`src/rtl/aes_key_pkg.sv`:
```
// Shared definitions for the AES key loader: key-length codes, FSM encodings
// and the beat-count helper used to find the terminal count of a load.
package aes_key_pkg;

  localparam int AES_MAX_KEY_W = 256;

  localparam logic [1:0] KL_128 = 2'b00;
  localparam logic [1:0] KL_192 = 2'b01;
  localparam logic [1:0] KL_256 = 2'b10;
  localparam logic [1:0] KL_BAD = 2'b11;

  typedef enum logic [1:0] {
    ST_IDLE = 2'b00,
    ST_LOAD = 2'b01,
    ST_DONE = 2'b10
  } state_t;

  // Number of din beats that make up a key of the given length code.
  function automatic int key_beats(input logic [1:0] len_code, input int din_w);
    case (len_code)
      KL_128:  return 128 / din_w;
      KL_192:  return 192 / din_w;
      KL_256:  return AES_MAX_KEY_W / din_w;
      default: return 0;
    endcase
  endfunction

endpackage

```
`src/rtl/aes_key_shreg.sv`:
```
// Key assembly shift register: new beats enter at the LSB end so the first
// beat received ends up most significant once the load completes.
module aes_key_shreg #(
  parameter int KEY_W = 256,
  parameter int DIN_W = 8
) (
  input  logic             clk,
  input  logic             rst,
  input  logic             clr,
  input  logic             en,
  input  logic [DIN_W-1:0] din,
  output logic [KEY_W-1:0] q
);

  always_ff @(posedge clk) begin
    if (rst || clr) begin
      q <= '0;
    end else if (en) begin
      q <= {q[KEY_W-DIN_W-1:0], din};
    end
  end

endmodule

```
`src/rtl/aes_key_loader.sv`:
```
// Serial key-load front end: collects a 128/192/256-bit key in DIN_W beats
// under valid/ready and flags completion with the active-low key_ok_.
//
// state | meaning
// IDLE  | no load in progress, waiting for cmd_sk
// LOAD  | accepting beats until the terminal count
// DONE  | key complete and held, key_ok_ low
module aes_key_loader
  import aes_key_pkg::*;
#(
  parameter int DIN_W = 8,
  parameter int KEY_W = 256
) (
  input  logic             clk,
  input  logic             rst,
  input  logic             cmd_sk,
  input  logic [1:0]       key_len,
  input  logic [DIN_W-1:0] din,
  input  logic             din_valid,
  output logic             din_ready,
  output logic [KEY_W-1:0] key,
  output logic [1:0]       key_len_o,
  output logic             key_ok_,
  output logic             len_err
);

  localparam int CNT_W = $clog2(AES_MAX_KEY_W / DIN_W) + 1;

  state_t           state;
  logic [CNT_W-1:0] cnt;
  logic [CNT_W-1:0] last_cnt;
  logic             accept;
  logic             sr_clr;

  // A restart command wins over a beat presented in the same cycle.
  assign accept   = din_valid & din_ready & ~cmd_sk;
  assign last_cnt = CNT_W'(key_beats(key_len_o, DIN_W) - 1);
  // An illegal code while idle leaves the key untouched; anywhere else it clears.
  assign sr_clr   = cmd_sk & ((key_len != KL_BAD) | (state != ST_IDLE));

  aes_key_shreg #(
    .KEY_W(KEY_W),
    .DIN_W(DIN_W)
  ) u_shreg (
    .clk(clk),
    .rst(rst),
    .clr(sr_clr),
    .en (accept),
    .din(din),
    .q  (key)
  );

  always_ff @(posedge clk) begin
    if (rst) begin
      state     <= ST_IDLE;
      cnt       <= '0;
      key_len_o <= KL_128;
      din_ready <= 1'b0;
      key_ok_   <= 1'b1;
      len_err   <= 1'b0;
    end else begin
      len_err <= 1'b0;
      if (cmd_sk) begin
        cnt     <= '0;
        key_ok_ <= 1'b1;
        if (key_len == KL_BAD) begin
          len_err   <= 1'b1;
          state     <= ST_IDLE;
          din_ready <= 1'b0;
        end else begin
          state     <= ST_LOAD;
          key_len_o <= key_len;
          din_ready <= 1'b1;
        end
      end else if (accept) begin
        if (cnt == last_cnt) begin
          state     <= ST_DONE;
          din_ready <= 1'b0;
          key_ok_   <= 1'b0;
        end else begin
          cnt <= cnt + 1'b1;
        end
      end
    end
  end

endmodule

```
`config.mk`:
```
export PLATFORM = ihp-sg13g2
export DESIGN_NAME = aes_key_loader
export DESIGN_NICKNAME = d
export VERILOG_FILES = /design/src/rtl/aes_key_pkg.sv /design/src/rtl/aes_key_shreg.sv /design/src/rtl/aes_key_loader.sv
export SDC_FILE = /design/constraint.sdc
export NUM_CORES = 1
export LEC_CHECK = 0
export BUFFER_PORTS_ARGS = -buffer_cell sg13g2_buf_1
export CAP_MARGIN = 40
export CELL_PAD_IN_SITES_DETAIL_PLACEMENT = 2
export CELL_PAD_IN_SITES_GLOBAL_PLACEMENT = 2
export CORE_ASPECT_RATIO = 1.2
export CORE_UTILIZATION = 33
export CTS_BUF_LIST = sg13g2_buf_16
export DETAILED_ROUTE_END_ITERATION = 7
export PLACE_DENSITY_LB_ADDON = 0.1
export SYNTH_ARGS = -nofsm -noshare
export SYNTH_HDL_FRONTEND = slang
export SYNTH_SLANG_ARGS = --single-unit
```
`constraint.sdc`:
```
create_clock -name clk -period 0.87 [get_ports clk]
set_input_delay 0.1305 -clock clk [delete_from_list [all_inputs] [get_ports clk]]
set_output_delay 0.1305 -clock clk [all_outputs]
set_load 0.05 [all_outputs]
```
======== After elaboration in Yosys (flattened, before gate mapping) ========
Index checks and enable logic that the tools add are counted.
storage, ports and cells
  memories kept ........................... 0
  memory bits (read-only) ................. 0
  memory bits (writable) .................. 0
  output and inout bits ................... 261
  bits of input ports ..................... 14
  latch bits .............................. 0
  register bits after elaboration ......... 269
cells by class
  div/mod/pow operators ................... 0
  $mul .................................... 0
  reduce and logical (&&, ||, !) cells .... 11
  equal/unequal tests ..................... 5
  mux-type cells .......................... 10
  add/subtract/negate cells ............... 2
  bitwise logic cells ..................... 7
  shift-type cells ........................ 0
  magnitude comparators ................... 0
operators by type and width
  operator               count
  $pmux W6 S3            1
  $reduce_and A2 Y1      4
  $add A6 B1 Y6 const B  1
  $eq A6 B6 Y1           1
  $mux W1                6
  $mux W2                3
  $reduce_bool A2 Y1     3
  $sub A6 B2 Y6 const B  1
  $eq A2 B2 Y1 const B   2
  $reduce_or A2 Y1       2
  $and A1 B1 Y1          3
  $not A1 Y1             3
  $eq A2 B1 Y1 const B   1
  $logic_not A2 Y1       1
  $ne A2 B2 Y1 const B   1
  $logic_or A1 B1 Y1     1
  $or A1 B1 Y1           1

======== Logic depth before layout (Yosys ltp) ========
Gate-level depths: netlist (run 1).
  word-level depth ........................ 7
  gate-level depth with buffers ........... 8
  mapped depth without buffers ............ 5

======== By module ========
Synthesis (run 1) repeated with hierarchy kept, for this count alone.
second synthesis, totals
  cell total of the unflattened synthesis .. 1194
  area, all modules ....................... 21925.1 um^2
modules (own cells, without submodules)
  module          times used  sequential area each (um^2)  area each (um^2)  cells each
  aes_key_shreg   1           12541.1                      20669.6           1112
  aes_key_loader  1           587.9                        1255.5            82

======== Worst setup path before layout (run 1) ========
Ideal clock, no wire load.
  kind .................................... register to register
  from .................................... reg key_len_o[1]
  to ...................................... reg key_ok_
  data required time ...................... 0.751 ns
  arrival ................................. 0.970 ns
  cell stages (with the launch flop) ...... 7
  slack ................................... -0.219 ns
  cells stage by stage .................... dfrbpq_1 > and4_1 > a21oi_1 > o21ai_1 > buf_2 > nand2_1 > a21o_1
between the ends
  word-level cells in the longest chain between the ends .. 5
  elaborated cells between the ends (all ways) .. 7
  classes of those cells .................. add/sub: 1; eq/ne: 3; mux: 1; reduce/logical: 2
ends and longest elaborated chain
  element                               RTL line              text
  start, declared                       aes_key_loader.sv:22  output logic [1:0] key_len_o,
  start signal, assigned                aes_key_loader.sv:72  key_len_o <= key_len;
  $eq A2 B2 Y1 (tied with other cells)  aes_key_pkg.sv:20     case (len_code)
  $pmux W6 S3 (*)                       aes_key_pkg.sv:20
  $sub A6 B2 Y6 (*)                     aes_key_loader.sv:37  assign last_cnt = CNT_W'(key_beats(key_len_o, DIN_W) - 1);
  $eq A6 B6 Y1 (*)                      aes_key_loader.sv:76  if (cnt == last_cnt) begin
  $reduce_and A2 Y1 (no line) (*)       --
  end signal, assigned                  aes_key_loader.sv:59  key_ok_ <= 1'b1;
  end signal, assigned                  aes_key_loader.sv:65  key_ok_ <= 1'b1;
  end signal, assigned                  aes_key_loader.sv:79  key_ok_ <= 1'b0;
  end, declared                         aes_key_loader.sv:23  output logic key_ok_,
Every way passes the cells marked *; elsewhere a longest branch is shown, timed or not.
A chain may end at the register's enable or synchronous reset.

======== Final worst setup path (run 1) ========
  from .................................... reg state[0]
  to ...................................... reg u_shreg.q[236]
between the ends
  word-level cells in the longest chain between the ends .. 4
ends and longest elaborated chain
  element                 RTL line              text
  start, declared         aes_key_loader.sv:29  state_t state;
  start signal, assigned  aes_key_loader.sv:55  state <= ST_IDLE;
  start signal, assigned  aes_key_loader.sv:68  state <= ST_IDLE;
  start signal, assigned  aes_key_loader.sv:71  state <= ST_LOAD;
  $reduce_bool A2 Y1      aes_key_loader.sv:39  assign sr_clr = cmd_sk & ((key_len != KL_BAD) | (state != ST_IDLE));
  $or A1 B1 Y1            aes_key_loader.sv:39
  $and A1 B1 Y1           aes_key_loader.sv:39
  $logic_or A1 B1 Y1      aes_key_shreg.sv:16   if (rst || clr) begin
  end signal, assigned    aes_key_shreg.sv:19   q <= {q[KEY_W-DIN_W-1:0], din};
  end, declared           aes_key_shreg.sv:12   output logic [KEY_W-1:0] q
No other way between the ends.

==> results of run 1 <==
cells in the final DEF, fill, tap and decap left out, drive strengths merged, types with 2 or more instances in the layout:
cell type,Yosys,final
buf,92,556
inv,4,5
nor3,6,6
or2,2,2
a21o,2,2
and4,2,2
o21ai,4,4
dfrbpq,268,268
nand3b,2,2
nand4,2,2
xor2,2,2
nand3,4,4
tiehi,1,268
dlygate4sd3,0,5
nand2,516,516
a21oi,262,262
nor2,13,13
synthesized netlist by cell type, drive strengths merged:
| master | number |
|---|---|
| tiehi | 1 |
| nand2 | 516 |
| nor2b | 1 |
| inv | 4 |
| nand2b | 1 |
| nor3 | 6 |
| and2 | 1 |
| xor2 | 2 |
| o21ai | 4 |
| nand3b | 2 |
| nand3 | 4 |
| nand4 | 2 |
| dfrbpq | 268 |
| and4 | 2 |
| a21o | 2 |
| a21oi | 262 |
| or2 | 2 |
| nor2 | 13 |
| xnor2 | 1 |
| buf | 92 |
timing repair:
action	in CTS	in global routing
endpoints found under the hold margin	4	1
hold buffers	4	1
resized for setup	315	643
setup buffers	27	24
pin swaps	30	48
endpoints found under the setup margin	447	516
final cells by class:
class / instances / area [um2]
Clock buffer: 49 / 2220
Timing Repair Buffer: 512 / 9230
Clock inverter: 1 / 10.9
Inverter: 4 / 21.8
Multi-Input combinational cell: 821 / 8370
Sequential cell: 268 / 13100
Tie cell: 268 / 1950
Fill cell: 3585 / 27600
logic make-up after synthesis:
logic type      Yosys count  synth area share
xor+xnor                  3           0.00207
compound gates          268             0.116
buf+inv                  96            0.0652
simple gates            550             0.193
flops                   268             0.624
other cells               1          0.000345
state kept, by name, summed over array words and instances, names as in the netlist:
register / count
state: 2
key_len_o: 2
len_err: 1
u_shreg.q: 256
cnt: 6
key_ok_: 1
metal layers:
layer / vias up / GRT usage / wire (um)
Metal1: 5309 / - / -
Metal2: 4792 / 0.239 / 36500
Metal3: 58 / 0.133 / 24400
Metal4: 0 / 0.00280 / 1010
Metal5: - / 0 / 0
critical path: cells and delay by family, from the launching register on:
kind                   cells  cell delay, ns
AO/OA/AOI/OAI              2            0.17
buffers and inverters      5            0.45
flip-flops                 1            0.20
AND/OR/NAND/NOR            1            0.12
how the worst max path moves through the flow:
stage                       from              to  slack (ns)  cells past startpoint
floorplan           key_len_o[1]         key_ok_       -0.10                      6
global placement          cmd_sk    u_shreg.q[6]       -0.30                      8
detailed placement        cmd_sk    u_shreg.q[5]       -0.62                      9
CTS                     state[0]   u_shreg.q[67]       -0.20                      8
global route            state[0]  u_shreg.q[231]       -0.27                      8
finish                  state[0]  u_shreg.q[236]       -0.19                      8
power groups by stage:
stage | logic (mW) | clock network [mW] | registers, mW
after detailed placement | 0.870 | 0 | 16.8
after floorplan | 0.540 | 0 | 16.9
after CTS | 1.40 | 12.3 | 16.7
after global placement | 0.856 | 0 | 16.8
final | 1.78 | 12.2 | 16.7
after global routing | 1.88 | 12.9 | 16.7
==> results by group, run 1 <==
Hold path
  • HP Class: input port to flop
  • Hold path depth: 3
  • Hold wc startpoint: din[1]
  • Hold path endpoint: u_shreg.q[1]

GRT
  • Vias in the first global route: 11200
  • Initial antenna violation count: 0
  • First-pass GRT wire length: 87700 um
  • Grt ovf: 0
  • Tot GR Track Use: 0.0912
  • Pin count of the biggest net entering global routing: 9

Critical path
  • Worst EP arrival: 1.20 ns
  • R2R setup slack: -0.19 ns
  • Worst path cell trace: nor3_2 -> o21ai_1 -> buf_4 -> buf_16 -> buf_16 -> buf_16 -> buf_16 -> a21oi_2
  • Maximum fanout along the worst path: 8
  • Startpoint types: flop
  • Most frequent CP cell: buf_16
  • Slowest cell on crit path: dfrbpq_2
  • Max incr delay on CP: 0.20 ns
  • Crit path kind: flop to flop
  • Reg2Reg Depth: 8
  • Crit Reg-Reg Endpoint: u_shreg.q[236]
  • CP endpoint kind: flop
  • Worst EP required: 1.01 ns
  • Critical R2R Launch: state[0]

Final layout
  • Core Util, Final: 0.558
  • Share of cells above drive strength 1: 0.453
  • Finished Layout Cells: 1923
  • Fin area: 0.0349 mm2
  • Number of inserted diodes: 0
  • Syn-to-layout area delta: 66.0%
  • Nets@finish: 1932

Logic synthesis
  • Synth area leaders: dfrbpq_1, nand2_1, a21oi_1
  • Flops & latches, synth: 268
  • Synth Instances: 1186
  • Yosys warnings: 1
  • Post-synth top area share: 0.624
  • Synth cell types: 24
  • Post-Syn Area per Cell: 17.7 um2
  • Post-synth top area cell: dfrbpq_1
  • Sequential fraction of the synthesis area: 0.624
  • Synthesized area: 0.0210 mm2

Floorplanning
  • Starting Density: 0.336
  • Die Wd: 266 um
  • Die Y: 312 um
  • Tap Count: 0
  • Row count: 72
  • Die area: 0.0827 mm2
  • Core Box Area: 0.0626 mm2
  • I/O Pins: 275

Clock network
  • Worst-Skew Late Latency: 0.27 ns
  • H-tree depth: 3
  • Clk root buf: buf_16
  • CTS tree: done
  • Total CTS buffers: 43
  • TritonCTS Sinks: 268
  • Clock Pin Slew Worst Setup and Hold Paths: 0.03 ns
  • Clock buffer depth: 3

Drt
  • DR iter-0 viols: 388
  • DR WL/cell: 32.2 um
  • Vias/cell: 5.28
  • Drt pass-1 iters: 4
  • DRC: 0
  • Overall routed net length: 61900 um
  • Total number of vias: 10200
  • Antenna Nets Post-Route: 0

Timing
  • Minimum hold slack: 0.0386 ns
  • Final slew viol count: 0
  • Slew Limit Headroom: 0.905
  • Final period demand of the worst path: 1.06 ns
  • Fin. Hold Viols: 0
  • RSZ-0062 raised after global routing: yes
  • Worst clock skew: 0.00514 ns
  • TNS Setup: -40.33 ns
  • Slew of the pin with the lowest slew margin: 0.238 ns
  • Max-fanout violation count: 0
  • Fmax: 944 MHz
  • Final Worst Setup Slack: -0.189 ns
  • Period utilisation layout: 1.22
  • Finish-stage setup viols: 265

Power
  • Power Dens Cells: 880 mW/mm2
  • Switching share of power: 0.157
  • Combinational power share: 0.058
  • Cell Int Power: 25.9 mW
  • Peak supply drop: 22.8 mV
  • Clock power share: 0.398
  • Psw: 4.83 mW
  • P_leak: 2030 nW
  • Reg power frac: 0.544
  • Total power draw: 30.7 mW

Job
  • Max Cap Violations: 0

Outcome
  • Outcome: finished with violations
  • Failing checks: setup timing

Place
  • RD Place Congestion: 0.535
  • Input/output buffers: 274
  • DP Worst Slack: -0.619 ns
  • Detail Placement HPWL: 44000 um
  • Inst Count DP: 1825
  • DP Area: 0.0265 mm2
(Power assumes the default switching activity.)
==> run 2: changes to the inputs <==
--- a/config.mk
+++ b/config.mk
@@ -16,4 +16,5 @@
 export PLACE_DENSITY_LB_ADDON = 0.1
 export SYNTH_ARGS = -nofsm -noshare
 export SYNTH_HDL_FRONTEND = slang
+export SYNTH_HIERARCHICAL = 1
 export SYNTH_SLANG_ARGS = --single-unit
==> results by group, run 2 <==
Outcome
  • Outcome: finished with violations
  • Failing checks: setup timing

Clock network
  • Clock Pin Slew Worst Setup and Hold Paths: 0.03 ns
  • Clk root buf: buf_16
  • Worst-Skew Late Latency: 0.27 ns
  • H-tree depth: 3
  • CTS tree: done
  • Total CTS buffers: 43
  • TritonCTS Sinks: 268
  • Clock buffer depth: 3

Final layout
  • Share of cells above drive strength 1: 0.376
  • Max reg flops: 256
  • Most common cell after layout, fill and taps aside: tiehi
  • Most flops, register: u_shreg/q
  • Fillers: 3894
  • Top Registers: u_shreg/q (256), cnt (6)
  • Area occupied by multi-input gates: 0.00817 mm2
  • Storage cell area: 0.0131 mm2
  • Number of inserted diodes: 0
  • Most frequent cells in the layout: tiehi, dfrbpq_1, nand2b_1
  • Syn-to-layout area delta: 56.7%
  • Nets@finish: 1931

Power
  • P_leak: 2240 nW
  • Clock power share: 0.396
  • Cell Int Power: 26.1 mW
  • Peak supply drop: 23.1 mV
  • Total power draw: 30.9 mW
  • Reg power frac: 0.542
  • Power Dens Cells: 899 mW/mm2
  • Switching share of power: 0.156
  • Combinational power share: 0.062
  • Psw: 4.81 mW

Floorplanning
  • Die Wd: 270 um
  • Row count: 74
  • Die Y: 317 um
  • Core Box Area: 0.0657 mm2
  • Die area: 0.0858 mm2
  • Tap Count: 0
  • I/O Pins: 275
  • Starting Density: 0.334

Timing
  • Slew Limit Headroom: 0.870
  • Finish-stage setup viols: 265
  • Max-fanout violation count: 0
  • Slew of the pin with the lowest slew margin: 0.325 ns
  • TNS Setup: -40.87 ns
  • Final Worst Setup Slack: -0.223 ns
  • Fin. Hold Viols: 0
  • RSZ-0062 raised after global routing: yes
  • Final slew viol count: 0
  • Period utilisation layout: 1.26
  • Worst clock skew: 0.00759 ns
  • Final period demand of the worst path: 1.09 ns
  • Fmax: 915 MHz

Critical path
  • Crit path kind: flop to flop
  • Slowest cell on crit path: dfrbpq_2
  • Startpoint types: flop
  • Bufs and invs on worst path: 6
  • Worst EP arrival: 1.24 ns
  • Worst path cell trace: nand3b_1 -> inv_2 -> buf_8 -> buf_16 -> buf_8 -> buf_16 -> buf_16 -> nand2b_1 -> a21oi_2
  • Crit Reg-Reg Endpoint: u_shreg/q[250]
  • Worst EP required: 1.01 ns
  • CP endpoint kind: flop
  • Family with the most delay on the worst path: buffers and inverters
  • Most frequent CP cell: buf_16
  • Maximum fanout along the worst path: 6
  • R2R setup slack: -0.22 ns
  • Max incr delay on CP: 0.20 ns
  • Critical R2R Launch: state[0]
  • Reg2Reg Depth: 9

Logic synthesis
  • Synthesized area: 0.0219 mm2
  • Most used DFF post-synth: dfrbpq_1
  • Synth cell types: 30
  • Synth top cells by count: dfrbpq_1, nand2_1, a21oi_1
  • Synth Instances: 1194
  • Post-Syn Area per Cell: 18.4 um2
  • Sequential fraction of the synthesis area: 0.599
  • Post-synth top area cell: dfrbpq_1
  • Flops & latches, synth: 268
  • Synth area leaders: dfrbpq_1, a21oi_1, nand2b_1
  • Post-synth top area share: 0.599
  • Most frequent cell after synthesis: dfrbpq_1
  • Yosys warnings: 4

Hold path
  • Hold wc startpoint: din[1]
  • HP Class: input port to flop
  • Hold path endpoint: u_shreg/q[1]
  • Hold path depth: 3

Drt
  • DR iter-0 viols: 416
  • Total number of vias: 9952
  • DRC: 0
  • Overall routed net length: 59000 um
  • Antenna Nets Post-Route: 0
  • Vias/cell: 5.18
  • DR WL/cell: 30.7 um
  • Drt pass-1 iters: 4

Job
  • Max Cap Violations: 0

GRT
  • First-pass GRT wire length: 85000 um
  • Pin count of the biggest net entering global routing: 9
  • Initial antenna violation count: 0
  • Grt ovf: 0
  • Vias in the first global route: 11000
  • Tot GR Track Use: 0.0851

Place
  • RD Place Congestion: 0.534
  • Input/output buffers: 274
  • Detail Placement HPWL: 43800 um
[run 2: how the worst max path moves through the flow]
| stage | start | end | slack [ns] | cells past startpoint |
|---|---|---|---|---|
| 6_report | state[0] | u_shreg/q[250] | -0.22 | 9 |
| 5_1_grt | state[0] | u_shreg/q[130] | -0.33 | 8 |
| 4_1_cts | state[0] | u_shreg/q[114] | -0.23 | 9 |
| 3_5_place_dp | cmd_sk | u_shreg/q[228] | -0.35 | 9 |
| 3_3_place_gp | key_len[0] | u_shreg/q[240] | -0.28 | 9 |
| 2_1_floorplan | state[0] | u_shreg/q[101] | -0.13 | 7 |
[run 2: power groups by stage]
stage                     clock, mW  combinational (mW)  sequential [mW]
after floorplan                   0               0.923             16.9
after global placement            0                1.12             16.9
after detailed placement          0                1.14             16.9
after CTS                      12.4                1.44             16.7
after global routing           12.9                2.04             16.7
final                          12.2                1.92             16.7
[run 2: per-stage QoR]
stage	setup WS [ns]	instance area (um2)	util	hold slack (ns)	instances
global placement	-0.275	26800	0.408	0.291	1844
global route	-0.328	34400	0.523	0.0153	1922
finish	-0.223	34400	0.523	0.0466	1922
detailed placement	-0.354	26800	0.409	0.294	1849
floorplan	-0.135	24400	-	0.189	1460
CTS	-0.226	30700	0.468	0.00652	1912
[run 2: tightest hold or removal path, delay by kind of cell]
family	cells	cell delay, ns
simple gates	1	0.04
compound gates	1	0.05
buf+inv	1	0.06
[run 2: cells by family after synthesis]
logic type | synth area share
xor gates and xnor gates | 0.000662
other | 0.000662
muxes | 0.00331
and+or+nand+nor | 0.209
AOI/OAI and AO/OA | 0.112
buffers and inverters | 0.0755
DFF | 0.599
[run 2: repair_timing]
action,in CTS,in global routing
setup buffers,13,12
endpoints found under the setup margin,461,516
pin swaps,60,87
hold buffers,0,0
resized for setup,179,671
[run 2: final cells by class]
cell class,instances,share of cell area
repair buffers,499,0.257
tie cells,268,0.0566
clock inverters,1,0.000317
multi-input cells,830,0.238
flip-flops and latches,268,0.383
inverters,7,0.00116
clock buffers,49,0.0647
[run 2: metal layers]
metal / GRT usage / wire (um) / vias to the layer above
Metal1: - / - / 5330
Metal2: 0.217 / 34200 / 4574
Metal3: 0.131 / 24500 / 48
Metal4: 0 / 249 / 0
Metal5: 0 / 0 / -
